<file path="src/rtl/multicycle_ctrl_pkg.sv">
// multicycle_ctrl_pkg: shared types for the multicycle RV32I control FSM.
package multicycle_ctrl_pkg;
  localparam int INST_WIDTH = 32;
  localparam int CNT_WIDTH = 32;

  typedef enum logic [6:0] {
    OPCODE_INVALID = 7'h00,
    OP_LOAD        = 7'h03,
    OP_IMM         = 7'h13,
    OP_AUIPC       = 7'h17,
    OP_STORE       = 7'h23,
    OP_REG         = 7'h33,
    OP_LUI         = 7'h37,
    OP_BRANCH      = 7'h63,
    OP_JALR        = 7'h67,
    OP_JAL         = 7'h6F
  } opcode_e;

  typedef enum logic [2:0] {IMM_RTYPE, IMM_ITYPE, IMM_STYPE, IMM_BTYPE, IMM_UTYPE, IMM_JTYPE} imm_sel_e;
  typedef enum logic [2:0] {ALUOP_NONE, ALUOP_ADD, ALUOP_SUB, ALUOP_PASS_B, ALUOP_FUNCT3, ALUOP_FUNCT7} alu_op_e;
  typedef enum logic [1:0] {WB_NONE, WB_ALU, WB_MEM, WB_PC4} wb_sel_e;
  typedef enum logic [2:0] {S_FETCH, S_DECODE, S_EXEC, S_MEM, S_WB, S_TRAP} ctrl_state_e;
  typedef enum logic [1:0] {PC_PC4, PC_BRANCH, PC_ALU} pc_sel_e;
  typedef enum logic {A_RS1, A_PC} alu_a_sel_e;
  typedef enum logic {B_RS2, B_IMM} alu_b_sel_e;

  typedef struct packed {
    imm_sel_e   imm_sel;
    alu_op_e    alu_op;
    alu_a_sel_e alu_a_sel;
    alu_b_sel_e alu_b_sel;
    wb_sel_e    wb_sel;
    pc_sel_e    pc_sel;
    logic       is_load;
    logic       is_store;
    logic       is_branch;
    logic       rf_we;
  } ctrl_bundle_t;

  localparam ctrl_bundle_t CTRL_RESET = '{
    imm_sel: IMM_RTYPE, alu_op: ALUOP_NONE, alu_a_sel: A_RS1, alu_b_sel: B_RS2,
    wb_sel: WB_NONE, pc_sel: PC_PC4, is_load: 1'b0, is_store: 1'b0, is_branch: 1'b0, rf_we: 1'b0
  };
endpackage

</file>
<file path="src/rtl/multicycle_ctrl_if.sv">
// multicycle_ctrl_if: controller <-> datapath/memory handshake and control bundle.
interface multicycle_ctrl_if
  import multicycle_ctrl_pkg::*;
#(
  parameter int IW = INST_WIDTH,
  parameter int CW = CNT_WIDTH
) ();
  logic [IW-1:0] inst_i;
  logic          imem_ack_i;
  logic          dmem_ack_i;
  logic          br_taken_i;
  logic          imem_req_o;
  logic          ir_we_o;
  logic          dmem_req_o;
  logic          dmem_we_o;
  imm_sel_e      imm_sel_o;
  alu_op_e       alu_op_o;
  alu_a_sel_e    alu_a_sel_o;
  alu_b_sel_e    alu_b_sel_o;
  wb_sel_e       wb_sel_o;
  logic          rf_we_o;
  logic          pc_we_o;
  pc_sel_e       pc_sel_o;
  logic          illegal_o;
  logic [CW-1:0] instret_o;

  modport master (
    input  inst_i, imem_ack_i, dmem_ack_i, br_taken_i,
    output imem_req_o, ir_we_o, dmem_req_o, dmem_we_o, imm_sel_o, alu_op_o, alu_a_sel_o,
           alu_b_sel_o, wb_sel_o, rf_we_o, pc_we_o, pc_sel_o, illegal_o, instret_o
  );
  modport slave (
    output inst_i, imem_ack_i, dmem_ack_i, br_taken_i,
    input  imem_req_o, ir_we_o, dmem_req_o, dmem_we_o, imm_sel_o, alu_op_o, alu_a_sel_o,
           alu_b_sel_o, wb_sel_o, rf_we_o, pc_we_o, pc_sel_o, illegal_o, instret_o
  );
endinterface

</file>
<file path="src/rtl/multicycle_ctrl_decoder.sv">
// multicycle_ctrl_decoder: combinational instruction -> control bundle and illegal flag.
module multicycle_ctrl_decoder
  import multicycle_ctrl_pkg::*;
(
  input  logic [INST_WIDTH-1:0] inst_i,
  output ctrl_bundle_t          ctrl_o,
  output logic                  illegal_o
);
  logic [2:0] f3;
  logic       unused_bits;
  assign f3 = inst_i[14:12];
  assign unused_bits = ^{inst_i[INST_WIDTH-1:15]};
  always_comb begin
    ctrl_o = CTRL_RESET;
    illegal_o = 1'b0;
    case (inst_i[6:0])
      OP_REG: begin
        ctrl_o.alu_op = ALUOP_FUNCT7;
        ctrl_o.wb_sel = WB_ALU;
      end
      OP_IMM: begin
        ctrl_o.alu_op = ALUOP_FUNCT3;
        ctrl_o.alu_b_sel = B_IMM;
        ctrl_o.imm_sel = IMM_ITYPE;
        ctrl_o.wb_sel = WB_ALU;
      end
      OP_LOAD: begin
        ctrl_o.alu_op = ALUOP_ADD;
        ctrl_o.alu_b_sel = B_IMM;
        ctrl_o.imm_sel = IMM_ITYPE;
        ctrl_o.wb_sel = WB_MEM;
        ctrl_o.is_load = 1'b1;
        illegal_o = (f3 == 3'd3) || (f3 == 3'd6) || (f3 == 3'd7);
      end
      OP_STORE: begin
        ctrl_o.alu_op = ALUOP_ADD;
        ctrl_o.alu_b_sel = B_IMM;
        ctrl_o.imm_sel = IMM_STYPE;
        ctrl_o.is_store = 1'b1;
        illegal_o = f3 > 3'd2;
      end
      OP_BRANCH: begin
        ctrl_o.alu_op = ALUOP_SUB;
        ctrl_o.imm_sel = IMM_BTYPE;
        ctrl_o.is_branch = 1'b1;
        illegal_o = (f3 == 3'd2) || (f3 == 3'd3);
      end
      OP_LUI: begin
        ctrl_o.alu_op = ALUOP_PASS_B;
        ctrl_o.alu_b_sel = B_IMM;
        ctrl_o.imm_sel = IMM_UTYPE;
        ctrl_o.wb_sel = WB_ALU;
      end
      OP_AUIPC: begin
        ctrl_o.alu_op = ALUOP_ADD;
        ctrl_o.alu_a_sel = A_PC;
        ctrl_o.alu_b_sel = B_IMM;
        ctrl_o.imm_sel = IMM_UTYPE;
        ctrl_o.wb_sel = WB_ALU;
      end
      OP_JAL: begin
        ctrl_o.alu_op = ALUOP_ADD;
        ctrl_o.alu_a_sel = A_PC;
        ctrl_o.alu_b_sel = B_IMM;
        ctrl_o.imm_sel = IMM_JTYPE;
        ctrl_o.wb_sel = WB_PC4;
        ctrl_o.pc_sel = PC_ALU;
      end
      OP_JALR: begin
        ctrl_o.alu_op = ALUOP_ADD;
        ctrl_o.alu_b_sel = B_IMM;
        ctrl_o.imm_sel = IMM_ITYPE;
        ctrl_o.wb_sel = WB_PC4;
        ctrl_o.pc_sel = PC_ALU;
        illegal_o = f3 != 3'd0;
      end
      default: illegal_o = 1'b1;
    endcase
    ctrl_o.rf_we = (ctrl_o.wb_sel != WB_NONE) && (inst_i[11:7] != 5'd0);
  end
endmodule

</file>
<file path="src/rtl/multicycle_ctrl.sv">
// multicycle_ctrl: FETCH/DECODE/EXEC/MEM/WB sequencer with sticky trap and retire counter.
module multicycle_ctrl
  import multicycle_ctrl_pkg::*;
(
  input logic               clk,
  input logic               rst_n,
  multicycle_ctrl_if.master bus
);
  ctrl_state_e          state_q;
  ctrl_bundle_t         ctrl_q, dec;
  logic                 dec_illegal;
  logic                 retire;
  logic [CNT_WIDTH-1:0] instret_q;

  multicycle_ctrl_decoder u_dec (.inst_i(bus.inst_i), .ctrl_o(dec), .illegal_o(dec_illegal));

  assign retire = (state_q == S_EXEC && ctrl_q.is_branch) ||
                  (state_q == S_MEM && ctrl_q.is_store && bus.dmem_ack_i) ||
                  (state_q == S_WB);

  always_ff @(posedge clk or negedge rst_n) begin
    if (!rst_n) begin
      state_q <= S_FETCH;
      ctrl_q <= CTRL_RESET;
      instret_q <= '0;
    end else begin
      if (retire) instret_q <= instret_q + CNT_WIDTH'(1);
      case (state_q)
        S_FETCH: if (bus.imem_ack_i) state_q <= S_DECODE;
        S_DECODE: begin
          if (!dec_illegal) ctrl_q <= dec;
          state_q <= dec_illegal ? S_TRAP : S_EXEC;
        end
        S_EXEC: state_q <= ctrl_q.is_branch ? S_FETCH :
                           (ctrl_q.is_load || ctrl_q.is_store) ? S_MEM : S_WB;
        S_MEM: if (bus.dmem_ack_i) state_q <= ctrl_q.is_store ? S_FETCH : S_WB;
        S_WB: state_q <= S_FETCH;
        default: state_q <= S_TRAP;
      endcase
    end
  end

  // Fetch request is gated by rst_n so it is low while reset is held, even though state sits in FETCH.
  assign bus.imem_req_o  = rst_n && (state_q == S_FETCH);
  assign bus.ir_we_o     = bus.imem_req_o && bus.imem_ack_i;
  assign bus.dmem_req_o  = state_q == S_MEM;
  assign bus.dmem_we_o   = bus.dmem_req_o && ctrl_q.is_store;
  assign bus.rf_we_o     = (state_q == S_WB) && ctrl_q.rf_we;
  assign bus.pc_we_o     = retire;
  assign bus.pc_sel_o    = (state_q == S_EXEC && ctrl_q.is_branch && bus.br_taken_i) ? PC_BRANCH : ctrl_q.pc_sel;
  assign bus.illegal_o   = state_q == S_TRAP;
  assign bus.imm_sel_o   = ctrl_q.imm_sel;
  assign bus.alu_op_o    = ctrl_q.alu_op;
  assign bus.alu_a_sel_o = ctrl_q.alu_a_sel;
  assign bus.alu_b_sel_o = ctrl_q.alu_b_sel;
  assign bus.wb_sel_o    = ctrl_q.wb_sel;
  assign bus.instret_o   = instret_q;
endmodule

</file>
<file path="src/flat_wrapper.sv">
// flat-port wrapper written by rule: the top's interface ports become plain ports
module multicycle_ctrl_flat import multicycle_ctrl_pkg::*;
  (clk, rst_n, bus_inst_i, bus_imem_ack_i, bus_dmem_ack_i, bus_br_taken_i, bus_imem_req_o, bus_ir_we_o, bus_dmem_req_o, bus_dmem_we_o, bus_imm_sel_o, bus_alu_op_o, bus_alu_a_sel_o, bus_alu_b_sel_o, bus_wb_sel_o, bus_rf_we_o, bus_pc_we_o, bus_pc_sel_o, bus_illegal_o, bus_instret_o);
  multicycle_ctrl_if bus_i ();
  input logic clk;
  input logic rst_n;
  input wire logic [$bits(bus_i.inst_i)-1:0] bus_inst_i;
  input wire logic [$bits(bus_i.imem_ack_i)-1:0] bus_imem_ack_i;
  input wire logic [$bits(bus_i.dmem_ack_i)-1:0] bus_dmem_ack_i;
  input wire logic [$bits(bus_i.br_taken_i)-1:0] bus_br_taken_i;
  output wire logic [$bits(bus_i.imem_req_o)-1:0] bus_imem_req_o;
  output wire logic [$bits(bus_i.ir_we_o)-1:0] bus_ir_we_o;
  output wire logic [$bits(bus_i.dmem_req_o)-1:0] bus_dmem_req_o;
  output wire logic [$bits(bus_i.dmem_we_o)-1:0] bus_dmem_we_o;
  output wire logic [$bits(bus_i.imm_sel_o)-1:0] bus_imm_sel_o;
  output wire logic [$bits(bus_i.alu_op_o)-1:0] bus_alu_op_o;
  output wire logic [$bits(bus_i.alu_a_sel_o)-1:0] bus_alu_a_sel_o;
  output wire logic [$bits(bus_i.alu_b_sel_o)-1:0] bus_alu_b_sel_o;
  output wire logic [$bits(bus_i.wb_sel_o)-1:0] bus_wb_sel_o;
  output wire logic [$bits(bus_i.rf_we_o)-1:0] bus_rf_we_o;
  output wire logic [$bits(bus_i.pc_we_o)-1:0] bus_pc_we_o;
  output wire logic [$bits(bus_i.pc_sel_o)-1:0] bus_pc_sel_o;
  output wire logic [$bits(bus_i.illegal_o)-1:0] bus_illegal_o;
  output wire logic [$bits(bus_i.instret_o)-1:0] bus_instret_o;
  assign bus_i.inst_i = bus_inst_i;
  assign bus_i.imem_ack_i = bus_imem_ack_i;
  assign bus_i.dmem_ack_i = bus_dmem_ack_i;
  assign bus_i.br_taken_i = bus_br_taken_i;
  assign bus_imem_req_o = bus_i.imem_req_o;
  assign bus_ir_we_o = bus_i.ir_we_o;
  assign bus_dmem_req_o = bus_i.dmem_req_o;
  assign bus_dmem_we_o = bus_i.dmem_we_o;
  assign bus_imm_sel_o = bus_i.imm_sel_o;
  assign bus_alu_op_o = bus_i.alu_op_o;
  assign bus_alu_a_sel_o = bus_i.alu_a_sel_o;
  assign bus_alu_b_sel_o = bus_i.alu_b_sel_o;
  assign bus_wb_sel_o = bus_i.wb_sel_o;
  assign bus_rf_we_o = bus_i.rf_we_o;
  assign bus_pc_we_o = bus_i.pc_we_o;
  assign bus_pc_sel_o = bus_i.pc_sel_o;
  assign bus_illegal_o = bus_i.illegal_o;
  assign bus_instret_o = bus_i.instret_o;
  multicycle_ctrl u_core (.clk(clk), .rst_n(rst_n), .bus(bus_i));
endmodule
</file>
<file path="config.mk">
export PLATFORM = asap7
export DESIGN_NAME = multicycle_ctrl_flat
export DESIGN_NICKNAME = d
export VERILOG_FILES = /design/src/rtl/multicycle_ctrl_pkg.sv /design/src/rtl/multicycle_ctrl_if.sv /design/src/rtl/multicycle_ctrl_decoder.sv /design/src/rtl/multicycle_ctrl.sv /design/src/flat_wrapper.sv
export SDC_FILE = /design/constraint.sdc
export NUM_CORES = 1
export LEC_CHECK = 0
export BUFFER_PORTS_ARGS = -buffer_cell BUFx2_ASAP7_75t_R
export CAP_MARGIN = 30
export CORE_MARGIN = 2.5
export CORE_UTILIZATION = 30
export CORNER = WC
export DETAILED_ROUTE_END_ITERATION = 16
export PLACE_DENSITY_LB_ADDON = 0.15
export REMOVE_ABC_BUFFERS = 1
export SYNTH_ARGS = -nofsm -noshare
export SYNTH_HDL_FRONTEND = slang
export SYNTH_SLANG_ARGS = --single-unit
</file>
<file path="constraint.sdc">
# times in ps, capacitances in fF
create_clock -name clk -period 600 [get_ports clk]
set_input_delay 60 -clock clk [delete_from_list [all_inputs] [get_ports clk]]
set_output_delay 60 -clock clk [all_outputs]
set_load 3 [all_outputs]
</file>
==> results.json, run 1 <==
{
  "power.leakage_nw": 529,
  "hpwl_um": 762,
  "r2r_slack_ps": 58,
  "power_frac_clock": 0.145,
  "fin_nets": 453,
  "min_from": "bus_imem_ack_i",
  "pin_count": 88,
  "post-cts-setup-buffers": 0,
  "syn_area_um2": 42.0,
  "area_growth_pct": 23.5,
  "yosys.area_share.simple": 0.204,
  "cp.required_ps": 659,
  "maxSlewHeadroom": 0.495,
  "max_stage_delay_ps": 135,
  "setup_tns_ps": 0,
  "syn_area_per_cell_um2": 0.141,
  "clock_tree.root_cell": "BUFx4",
  "hold_viol_final": 0,
  "rsz0062_at_grt": "false",
  "htreeDepth": 2,
  "worstReg2RegEnd": "u_core.bus.instret_o[21]$_DFFE_PN0P_",
  "syn-instance-count": 298,
  "fp.coreArea_um2": 137,
  "die_w_um": 16.8,
  "outcome": "complete, no violations",
  "crit_path_max_fanout": 15,
  "synthXorXnorAreaFrac": 0.108,
  "layout_commonest_cell": "BUFx2",
  "synth_compound_gate_area_share": 0.129,
  "vdd_drop_max_uv": 1770,
  "report.final.slew_viol_count": 0,
  "clkTransAtPathRegs_ps": 40,
  "cts_resized": 0,
  "multi_input_comb_area_um2": 18.5,
  "cp.arrival_ps": 602,
  "synth_comb_area_leader": "simple AND/OR/NAND/NOR gates",
  "final_antenna_net_count": 0,
  "cts_sinks": 50,
  "cts_buffers": 5,
  "endpoint_kind": "flop",
  "num_rows": 43,
  "hold_depth": 3,
  "period_share": 0.904,
  "routedWlPerCell_um": 1.88,
  "port_buffers": 70,
  "p_int_w": 0.000195,
  "antenna_cells": 0,
  "netSwitchingPower_w": 0.000124,
  "cts_tree": "built",
  "drt_pass1_iterations": 3,
  "combPwrFrac": 0.467,
  "final-setup-viol-count": 0,
  "tightestPinTransition_ps": 162,
  "timing.rr.start": "u_core.state_q[0]$_DFFE_PN0P_",
  "num_vias": 2950,
  "layout_common_cells": "BUFx2, INVx1, DFFASRHQNx1, TIEHIx1, OR3x1",
  "drtIter0Drc": 58,
  "synthAdderAreaFrac": 0,
  "wirelength_um": 947,
  "grt_use_total": 0.0409,
  "fill_cells": 720,
  "worst_hold_path_type": "input pin to flop",
  "die_area_um2": 283,
  "finalClockSkew_ps": 5.65,
  "route.detailed.drc": 0,
  "cts_max_path_buffers": 2,
  "maxCapViolCount": 0,
  "clkLatencyLatePin_ps": 84,
  "grt_pass1_wl_um": 1500,
  "ff2ff_path_depth": 7,
  "yosysUniqueCellTypes": 33,
  "hold_end": "u_core.state_q[1]$_DFFE_PN0P_",
  "synth-seq-area-share": 0.451,
  "max_freq_mhz": 1840,
  "critPathKind": "flop to flop",
  "total_power_w": 0.000320,
  "cp-start-kind": "flop",
  "worstPathCellList": "NOR2x1 > AOI22x1 > OA22x2 > OR5x1 > BUFx2 > OR3x1 > XNOR2x1",
  "gp_congestion": 0.525,
  "synth-seq-cells": 50,
  "grt_start_max_net_pins": 51,
  "power.density_mw_per_mm2": 6160,
  "power_frac_seq": 0.388,
  "register_area_um2": 19.0,
  "switching_share": 0.388,
  "start_util": 0.307,
  "slowest_stage": "DFFASRHQNx1",
  "grt-ovfl-total": 0,
  "viasPerCell": 5.86,
  "drive_gt1_frac": 0.341,
  "synth_warnings": 1,
  "die_h_um": 16.8,
  "period_needed_ps": 542,
  "postCtsHoldBufs": 0,
  "grt_pass1_vias": 2795
}
-- state kept, by name, summed over array words and instances, names as in the netlist --
register                cells
u_core.bus.instret_o       32
u_core.ctrl_q               5
u_core.bus.alu_op_o         3
u_core.bus.imm_sel_o        3
u_core.state_q              3
u_core.bus.wb_sel_o         2
u_core.bus.alu_a_sel_o      1
u_core.bus.alu_b_sel_o      1
-- cell usage after synthesis, drive strengths merged --
library cell | count | share of area
TIEHI | 1 | 0.0010
OR2 | 5 | 0.010
AOI211 | 1 | 0.0042
AO22 | 1 | 0.0031
OAI21 | 8 | 0.022
AO221 | 1 | 0.0035
AOI22 | 6 | 0.021
OA21 | 3 | 0.0073
INV | 59 | 0.061
OAI22 | 1 | 0.0035
DFFASRHQN | 50 | 0.45
AND3 | 8 | 0.017
OR4 | 13 | 0.032
OR3 | 27 | 0.056
XNOR2 | 28 | 0.11
NAND2 | 8 | 0.018
OA211 | 4 | 0.011
AND5 | 5 | 0.014
AND4 | 4 | 0.0097
AND2 | 8 | 0.017
OR5 | 5 | 0.014
AO32 | 2 | 0.0056
BUF | 22 | 0.046
OA22 | 2 | 0.0069
OA33 | 1 | 0.0035
AOI21 | 3 | 0.0083
NOR2 | 8 | 0.017
AO21 | 14 | 0.029
-- worst max path at each step --
stage / from / to / slack (ps)
floorplan: u_core.state_q[2]$_DFFE_PN0P_ / u_core.bus.instret_o[23]$_DFFE_PN0P_ / 57
global placement: u_core.state_q[0]$_DFFE_PN0P_ / u_core.bus.instret_o[21]$_DFFE_PN0P_ / 60
detailed placement: u_core.state_q[0]$_DFFE_PN0P_ / u_core.bus.instret_o[21]$_DFFE_PN0P_ / 57
CTS: u_core.state_q[0]$_DFFE_PN0P_ / u_core.bus.instret_o[21]$_DFFE_PN0P_ / 55
global route: u_core.state_q[0]$_DFFE_PN0P_ / u_core.bus.instret_o[21]$_DFFE_PN0P_ / 39
finish: u_core.state_q[0]$_DFFE_PN0P_ / u_core.bus.instret_o[21]$_DFFE_PN0P_ / 58
-- power groups by stage --
stage               combinational [W]  sequential [W]  clock (W)
floorplan                    0.000101        0.000128          0
global placement             0.000152        0.000126          0
detailed placement           0.000153        0.000126          0
CTS                          0.000153        0.000124  0.0000484
global route                 0.000159        0.000126  0.0000502
finish                       0.000149        0.000124  0.0000465
-- cells by family after synthesis --
group,count (synthesis)
buf+inv,81
xor+xnor,28
other cells,1
compound gates,47
flops,50
simple gates,91
-- critical path, delay by kind of cell (launching register included) --
kind                      cells  cell delay [ps]
AOI/OAI and AO/OA             2               82
buffers and inverters         1               61
DFF                           1              135
and+or+nand+nor               3              214
xor gates and xnor gates      1               21
-- cell type report --
cell class / count / share of cell area
inverter: 59 / 0.0498
multi-input combinational: 166 / 0.357
tap: 86 / 0.0484
tie: 50 / 0.0422
timing repair buffer: 84 / 0.119
sequential: 50 / 0.365
clock buffer: 8 / 0.0186
-- per-layer routing --
metal | wire length, um | vias up | global-route usage
M1 | - | 1164 | -
M2 | 368 | 1612 | 0.0855
M3 | 449 | 134 | 0.0813
M4 | 87 | 40 | 0.0180
M5 | 42 | 0 | 0.0141
M6 | 0 | 0 | 0
M7 | 0 | - | 0
-- metrics by stage --
step / utilization / cell area (um^2) / hold WS (ps) / setup WS [ps] / cells
after detailed placement: 0.372 / 50.9 / 84.6 / 57.1 / 495
after floorplan: - / 42.2 / 31.8 / 56.5 / 325
after CTS: 0.379 / 51.9 / 15.4 / 54.9 / 503
after global routing: 0.379 / 51.9 / 16.2 / 38.7 / 503
final: 0.379 / 51.9 / 18.6 / 57.5 / 503
after global placement: 0.372 / 50.9 / 84.4 / 60.3 / 495
(Power assumes the default switching activity.)
==> run 2, diff against run 1 <==
- RECOVER_POWER: not set -> 25
==> results.json, run 2 (synthesized netlist as in run 1, its figures left out) <==
{
  "hold_viol_final": 0,
  "worstPathCellList": "NOR2x1 > AOI22x1 > OA22x2 > OR5x1 > BUFx2 > OR3x1 > XNOR2x1",
  "start_util": 0.307,
  "report.final.slew_viol_count": 51,
  "cts_sinks": 50,
  "setup_tns_ps": 0,
  "drtIter0Drc": 70,
  "die_w_um": 16.8,
  "cp_top_family": "simple AND/OR/NAND/NOR gates",
  "route.detailed.drc": 0,
  "ff2ff_path_depth": 7,
  "routedWlPerCell_um": 1.89,
  "pin_count": 88,
  "postCtsHoldBufs": 0,
  "hold_depth": 3,
  "violations": "slew limit",
  "cp.arrival_ps": 602,
  "power.density_mw_per_mm2": 6170,
  "area_growth_pct": 23.4,
  "vdd_drop_max_uv": 1760,
  "num_vias": 2970,
  "combPwrFrac": 0.466,
  "finalClockSkew_ps": 5.40,
  "route.m4.wl_um": 86,
  "grt_start_max_net_pins": 51,
  "min_from": "bus_imem_ack_i",
  "layout_commonest_cell": "BUFx2",
  "max_stage_delay_ps": 135,
  "worst_hold_path_type": "input pin to flop",
  "wirelength_um": 950,
  "endpoint_kind": "flop",
  "period_needed_ps": 543,
  "max_freq_mhz": 1840,
  "antenna_cells": 0,
  "outcome": "finished, violations left",
  "htreeDepth": 2,
  "cts_tree": "built",
  "maxSlewHeadroom": -0.117,
  "hpwl_um": 762,
  "clock_tree.root_cell": "BUFx4",
  "maxCapViolCount": 0,
  "cp-start-kind": "flop",
  "power_frac_clock": 0.146,
  "r2r_slack_ps": 57,
  "m3WireLength_um": 456,
  "grt-ovfl-total": 0,
  "tightestPinTransition_ps": 357,
  "clkTransAtPathRegs_ps": 40,
  "fin_nets": 453,
  "dp_cells": 495,
  "final-setup-viol-count": 0,
  "rsz0062_at_grt": "false",
  "post-cts-setup-buffers": 0,
  "fill_cells": 720,
  "port_buffers": 70,
  "clkLatencyLatePin_ps": 84,
  "drive_gt1_frac": 0.341,
  "cp.required_ps": 659,
  "layout_common_cells": "BUFx2, INVx1, DFFASRHQNx1, TIEHIx1, OR3x1",
  "timing.rr.start": "u_core.state_q[0]$_DFFE_PN0P_",
  "grt_pass1_wl_um": 1500,
  "grt_use_total": 0.0409,
  "die_area_um2": 283,
  "slowest_stage": "DFFASRHQNx1",
  "die_h_um": 16.8,
  "cts_buffers": 5,
  "critPathKind": "flop to flop",
  "stdcell_count": 503,
  "power.leakage_nw": 528,
  "cts_max_path_buffers": 2,
  "crit_path_max_fanout": 15,
  "worstReg2RegEnd": "u_core.bus.instret_o[21]$_DFFE_PN0P_",
  "fp.coreArea_um2": 137,
  "viasPerCell": 5.90,
  "largest_register_ffs": 32,
  "switching_share": 0.388,
  "gp_congestion": 0.525,
  "power_frac_seq": 0.388,
  "p_int_w": 0.000195,
  "netSwitchingPower_w": 0.000124,
  "drt_pass1_iterations": 2,
  "period_share": 0.905,
  "final_core_util": 0.379,
  "hold_end": "u_core.state_q[1]$_DFFE_PN0P_",
  "worst-path-buf-inv": 1,
  "grt_pass1_vias": 2795,
  "cts_resized": 0,
  "num_rows": 43,
  "final_antenna_net_count": 0,
  "m2Wirelength_um": 365
}
==> run 2: worst register-to-register path, stage by stage, from the launching register on <==
cell and delay (ps):
DFFASRHQNx1 135, NOR2x1 31, AOI22x1 23, OA22x2 60
OR5x1 130, BUFx2 65, OR3x1 56, XNOR2x1 21
==> run 2: through the flow <==
stage	cell area, um^2	setup slack (ps)	total power [W]	hold WS, ps
after floorplan	42.2	56.5	0.000229	31.8
after global placement	50.9	60.3	0.000278	84.4
after detailed placement	50.9	57.1	0.000279	84.6
after CTS	51.9	54.9	0.000325	15.4
after global routing	51.8	38.7	0.000335	16.2
final	51.8	57.0	0.000320	18.2
==> run 2: layout make-up <==
| class | count | area [um^2] | area share |
|---|---|---|---|
| Tie cell | 50 | 2.19 | 0.0422 |
| Timing Repair Buffer | 84 | 6.12 | 0.118 |
| Multi-Input combinational cell | 166 | 18.5 | 0.357 |
| Tap cell | 86 | 2.51 | 0.0484 |
| Sequential cell | 50 | 19.0 | 0.366 |
| Clock buffer | 8 | 0.962 | 0.0186 |
| Inverter | 59 | 2.58 | 0.0498 |
==> run 2: worst max-delay path by stage <==
stage | start | endpoint | slack (ps) | depth (start not counted)
floorplan | u_core.state_q[2]$_DFFE_PN0P_ | u_core.bus.instret_o[23]$_DFFE_PN0P_ | 57 | 5
global placement | u_core.state_q[0]$_DFFE_PN0P_ | u_core.bus.instret_o[21]$_DFFE_PN0P_ | 60 | 7
detailed placement | u_core.state_q[0]$_DFFE_PN0P_ | u_core.bus.instret_o[21]$_DFFE_PN0P_ | 57 | 7
CTS | u_core.state_q[0]$_DFFE_PN0P_ | u_core.bus.instret_o[21]$_DFFE_PN0P_ | 55 | 7
global route | u_core.state_q[0]$_DFFE_PN0P_ | u_core.bus.instret_o[21]$_DFFE_PN0P_ | 39 | 7
finish | u_core.state_q[0]$_DFFE_PN0P_ | u_core.bus.instret_o[21]$_DFFE_PN0P_ | 57 | 7
==> run 2: metal layers <==
| metal | GRT usage | up-vias | part of all wire |
|---|---|---|---|
| M5 | 0.0141 | 0 | 0.044 |
| M3 | 0.0813 | 137 | 0.48 |
| M4 | 0.0180 | 40 | 0.091 |
| M7 | 0 | - | 0 |
| M2 | 0.0855 | 1629 | 0.38 |
| M1 | - | 1164 | - |
| M6 | 0 | 0 | 0 |
==> run 2: power by group through the flow <==
| stage | Clock [W] | Combinational (W) | Sequential, W |
|---|---|---|---|
| finish | 0.0000466 | 0.000149 | 0.000124 |
| global route | 0.0000502 | 0.000159 | 0.000126 |
| CTS | 0.0000484 | 0.000153 | 0.000124 |
| detailed placement | 0 | 0.000153 | 0.000126 |
| global placement | 0 | 0.000152 | 0.000126 |
| floorplan | 0 | 0.000101 | 0.000128 |
==> run 3, diff against run 2 <==
- CAP_MARGIN: 30 -> not set
- CORE_MARGIN: 2.5 -> not set
- RECOVER_POWER: 25 -> not set
==> results.json, run 3 (synthesized netlist as in run 1, its figures left out) <==
{
  "worst_hold_path_type": "input pin to async pin",
  "htreeDepth": 2,
  "die_h_um": 13.8,
  "grt_pass1_vias": 2856,
  "drive_gt1_frac": 0.336,
  "maxSlewHeadroom": 0.525,
  "num_vias": 3039,
  "cts_max_path_buffers": 2,
  "fill_cells": 770,
  "clkTransAtPathRegs_ps": 41,
  "cp.arrival_ps": 605,
  "period_needed_ps": 547,
  "cts_tree": "built",
  "design_area_um2": 51.7,
  "worstReg2RegEnd": "u_core.bus.instret_o[23]$_DFFE_PN0P_",
  "outcome": "complete, no violations",
  "route.detailed.drc": 0,
  "power.leakage_nw": 527,
  "switching_share": 0.387,
  "gp_congestion": 0.525,
  "port_buffers": 70,
  "crit_path_max_fanout": 18,
  "whs_ps": 7.91,
  "max_stage_delay_ps": 119,
  "finalClockSkew_ps": 5.27,
  "start_util": 0.307,
  "clock_tree.root_cell": "BUFx4",
  "crit_path_start": "u_core.bus.instret_o[4]$_DFFE_PN0P_",
  "critPathKind": "flop to flop",
  "layout_common_cells": "BUFx2, INVx1, DFFASRHQNx1, TIEHIx1, OR3x1",
  "endpoint": "u_core.bus.instret_o[23]$_DFFE_PN0P_",
  "slowest_stage": "DFFASRHQNx1",
  "p_int_w": 0.000195,
  "maxCapViolCount": 0,
  "die_area_um2": 191,
  "routedWlPerCell_um": 1.70,
  "timing.rr.start": "u_core.bus.instret_o[4]$_DFFE_PN0P_",
  "report.final.slew_viol_count": 0,
  "m3WireLength_um": 398,
  "fin_nets": 450,
  "grt_use_total": 0.0555,
  "power_frac_clock": 0.154,
  "final-setup-viol-count": 0,
  "hold_viol_final": 0,
  "cts_sinks": 50,
  "netSwitchingPower_w": 0.000123,
  "hpwl_um": 644,
  "area_growth_pct": 23.1,
  "fp.coreArea_um2": 137,
  "worstPathCellList": "OR4x1 > OR3x1 > OR5x1 > BUFx3 > OR5x1 > XNOR2x2",
  "route.m4.wl_um": 56,
  "antenna_cells": 0,
  "path_common_cell": "OR5x1",
  "grt_pass1_wl_um": 1380,
  "combPwrFrac": 0.454,
  "total_power_w": 0.000319,
  "cp-start-kind": "flop",
  "m2Wirelength_um": 358,
  "drt_pass1_iterations": 3,
  "wirelength_um": 852,
  "power.density_mw_per_mm2": 6170,
  "grt_start_max_net_pins": 33,
  "layout_commonest_cell": "BUFx2",
  "grt-ovfl-total": 0,
  "cts_buffers": 5,
  "r2r_slack_ps": 53,
  "largest_register_ffs": 32,
  "pin_count": 88,
  "place_area_um2": 50.6,
  "cp.required_ps": 659,
  "die_w_um": 13.8,
  "power_frac_seq": 0.393,
  "clkLatencyLatePin_ps": 85,
  "setup_tns_ps": 0,
  "post-cts-setup-buffers": 0,
  "viasPerCell": 6.08,
  "drtIter0Drc": 62,
  "period_share": 0.911,
  "final_antenna_net_count": 0,
  "rsz0062_at_grt": "false",
  "num_rows": 43,
  "endpoint_kind": "flop",
  "tightestPinTransition_ps": 152,
  "ff2ff_path_depth": 6,
  "vdd_drop_max_uv": 1920,
  "max_freq_mhz": 1830
}
run 3: changes by cell type in the layout (fill, tap and decap cells not counted):
cell | before | now
BUFx8 | 1 | 3
BUFx2 | 85 | 79
BUFx10 | 1 | 0
BUFx3 | 0 | 2
run 3: worst min path at each step:
stage / slack, ps / depth (start not counted) / end
6_report: 8 / 2 / u_core.bus.instret_o[31]$_DFFE_PN0P_
5_1_grt: 7 / 2 / u_core.bus.instret_o[29]$_DFFE_PN0P_
4_1_cts: 7 / 2 / u_core.bus.instret_o[31]$_DFFE_PN0P_
3_5_place_dp: 84 / 1 / u_core.bus.wb_sel_o[1]$_DFFE_PN0P_
3_3_place_gp: 85 / 1 / u_core.bus.wb_sel_o[1]$_DFFE_PN0P_
2_1_floorplan: 32 / 0 / u_core.bus.alu_a_sel_o$_DFFE_PN0P_
run 3: repair_timing:
| action | CTS | global route |
|---|---|---|
| gates resized for setup | 0 | 0 |
| hold buffers | 1 | 0 |
| endpoints found under the hold margin | 18 | 0 |
run 3: worst max-delay path: cells and delay by family (launching register included):
family / cells / cell delay (ps)
and+or+nand+nor: 4 / 299
xor gates and xnor gates: 1 / 46
DFF: 1 / 119
buffers and inverters: 1 / 51
run 3: layout make-up:
| class | instances | area [um^2] | share of cell area |
|---|---|---|---|
| inverter | 59 | 2.58 | 0.0499 |
| multi-input combinational | 166 | 18.5 | 0.358 |
| timing repair buffer | 81 | 5.93 | 0.115 |
| tie | 50 | 2.19 | 0.0423 |
| tap | 86 | 2.51 | 0.0485 |
| clock buffer | 8 | 1.04 | 0.0200 |
| sequential | 50 | 19.0 | 0.367 |
run 3: layer usage:
layer / vias up / global-route usage / part of all wire
M7: - / 0 / 0
M5: 0 / 0.0265 / 0.045
M6: 0 / 0 / 0
M4: 39 / 0.0169 / 0.066
M3: 133 / 0.107 / 0.47
M1: 1160 / - / -
M2: 1707 / 0.123 / 0.42
run 3: power groups by stage:
stage / registers, W / clock network [W] / logic [W]
6_report: 0.000125 / 0.0000490 / 0.000145
3_5_place_dp: 0.000127 / 0 / 0.000146
4_1_cts: 0.000125 / 0.0000514 / 0.000147
3_3_place_gp: 0.000128 / 0 / 0.000146
2_1_floorplan: 0.000128 / 0 / 0.000101
5_1_grt: 0.000127 / 0.0000534 / 0.000153
run 3: metrics by stage:
step	std cells	utilization	setup slack (ps)
after global placement	491	0.370	62.5
after detailed placement	491	0.370	60.7
after floorplan	325	-	56.5
after CTS	500	0.378	53.4
final	500	0.378	53.2
after global routing	500	0.378	39.5
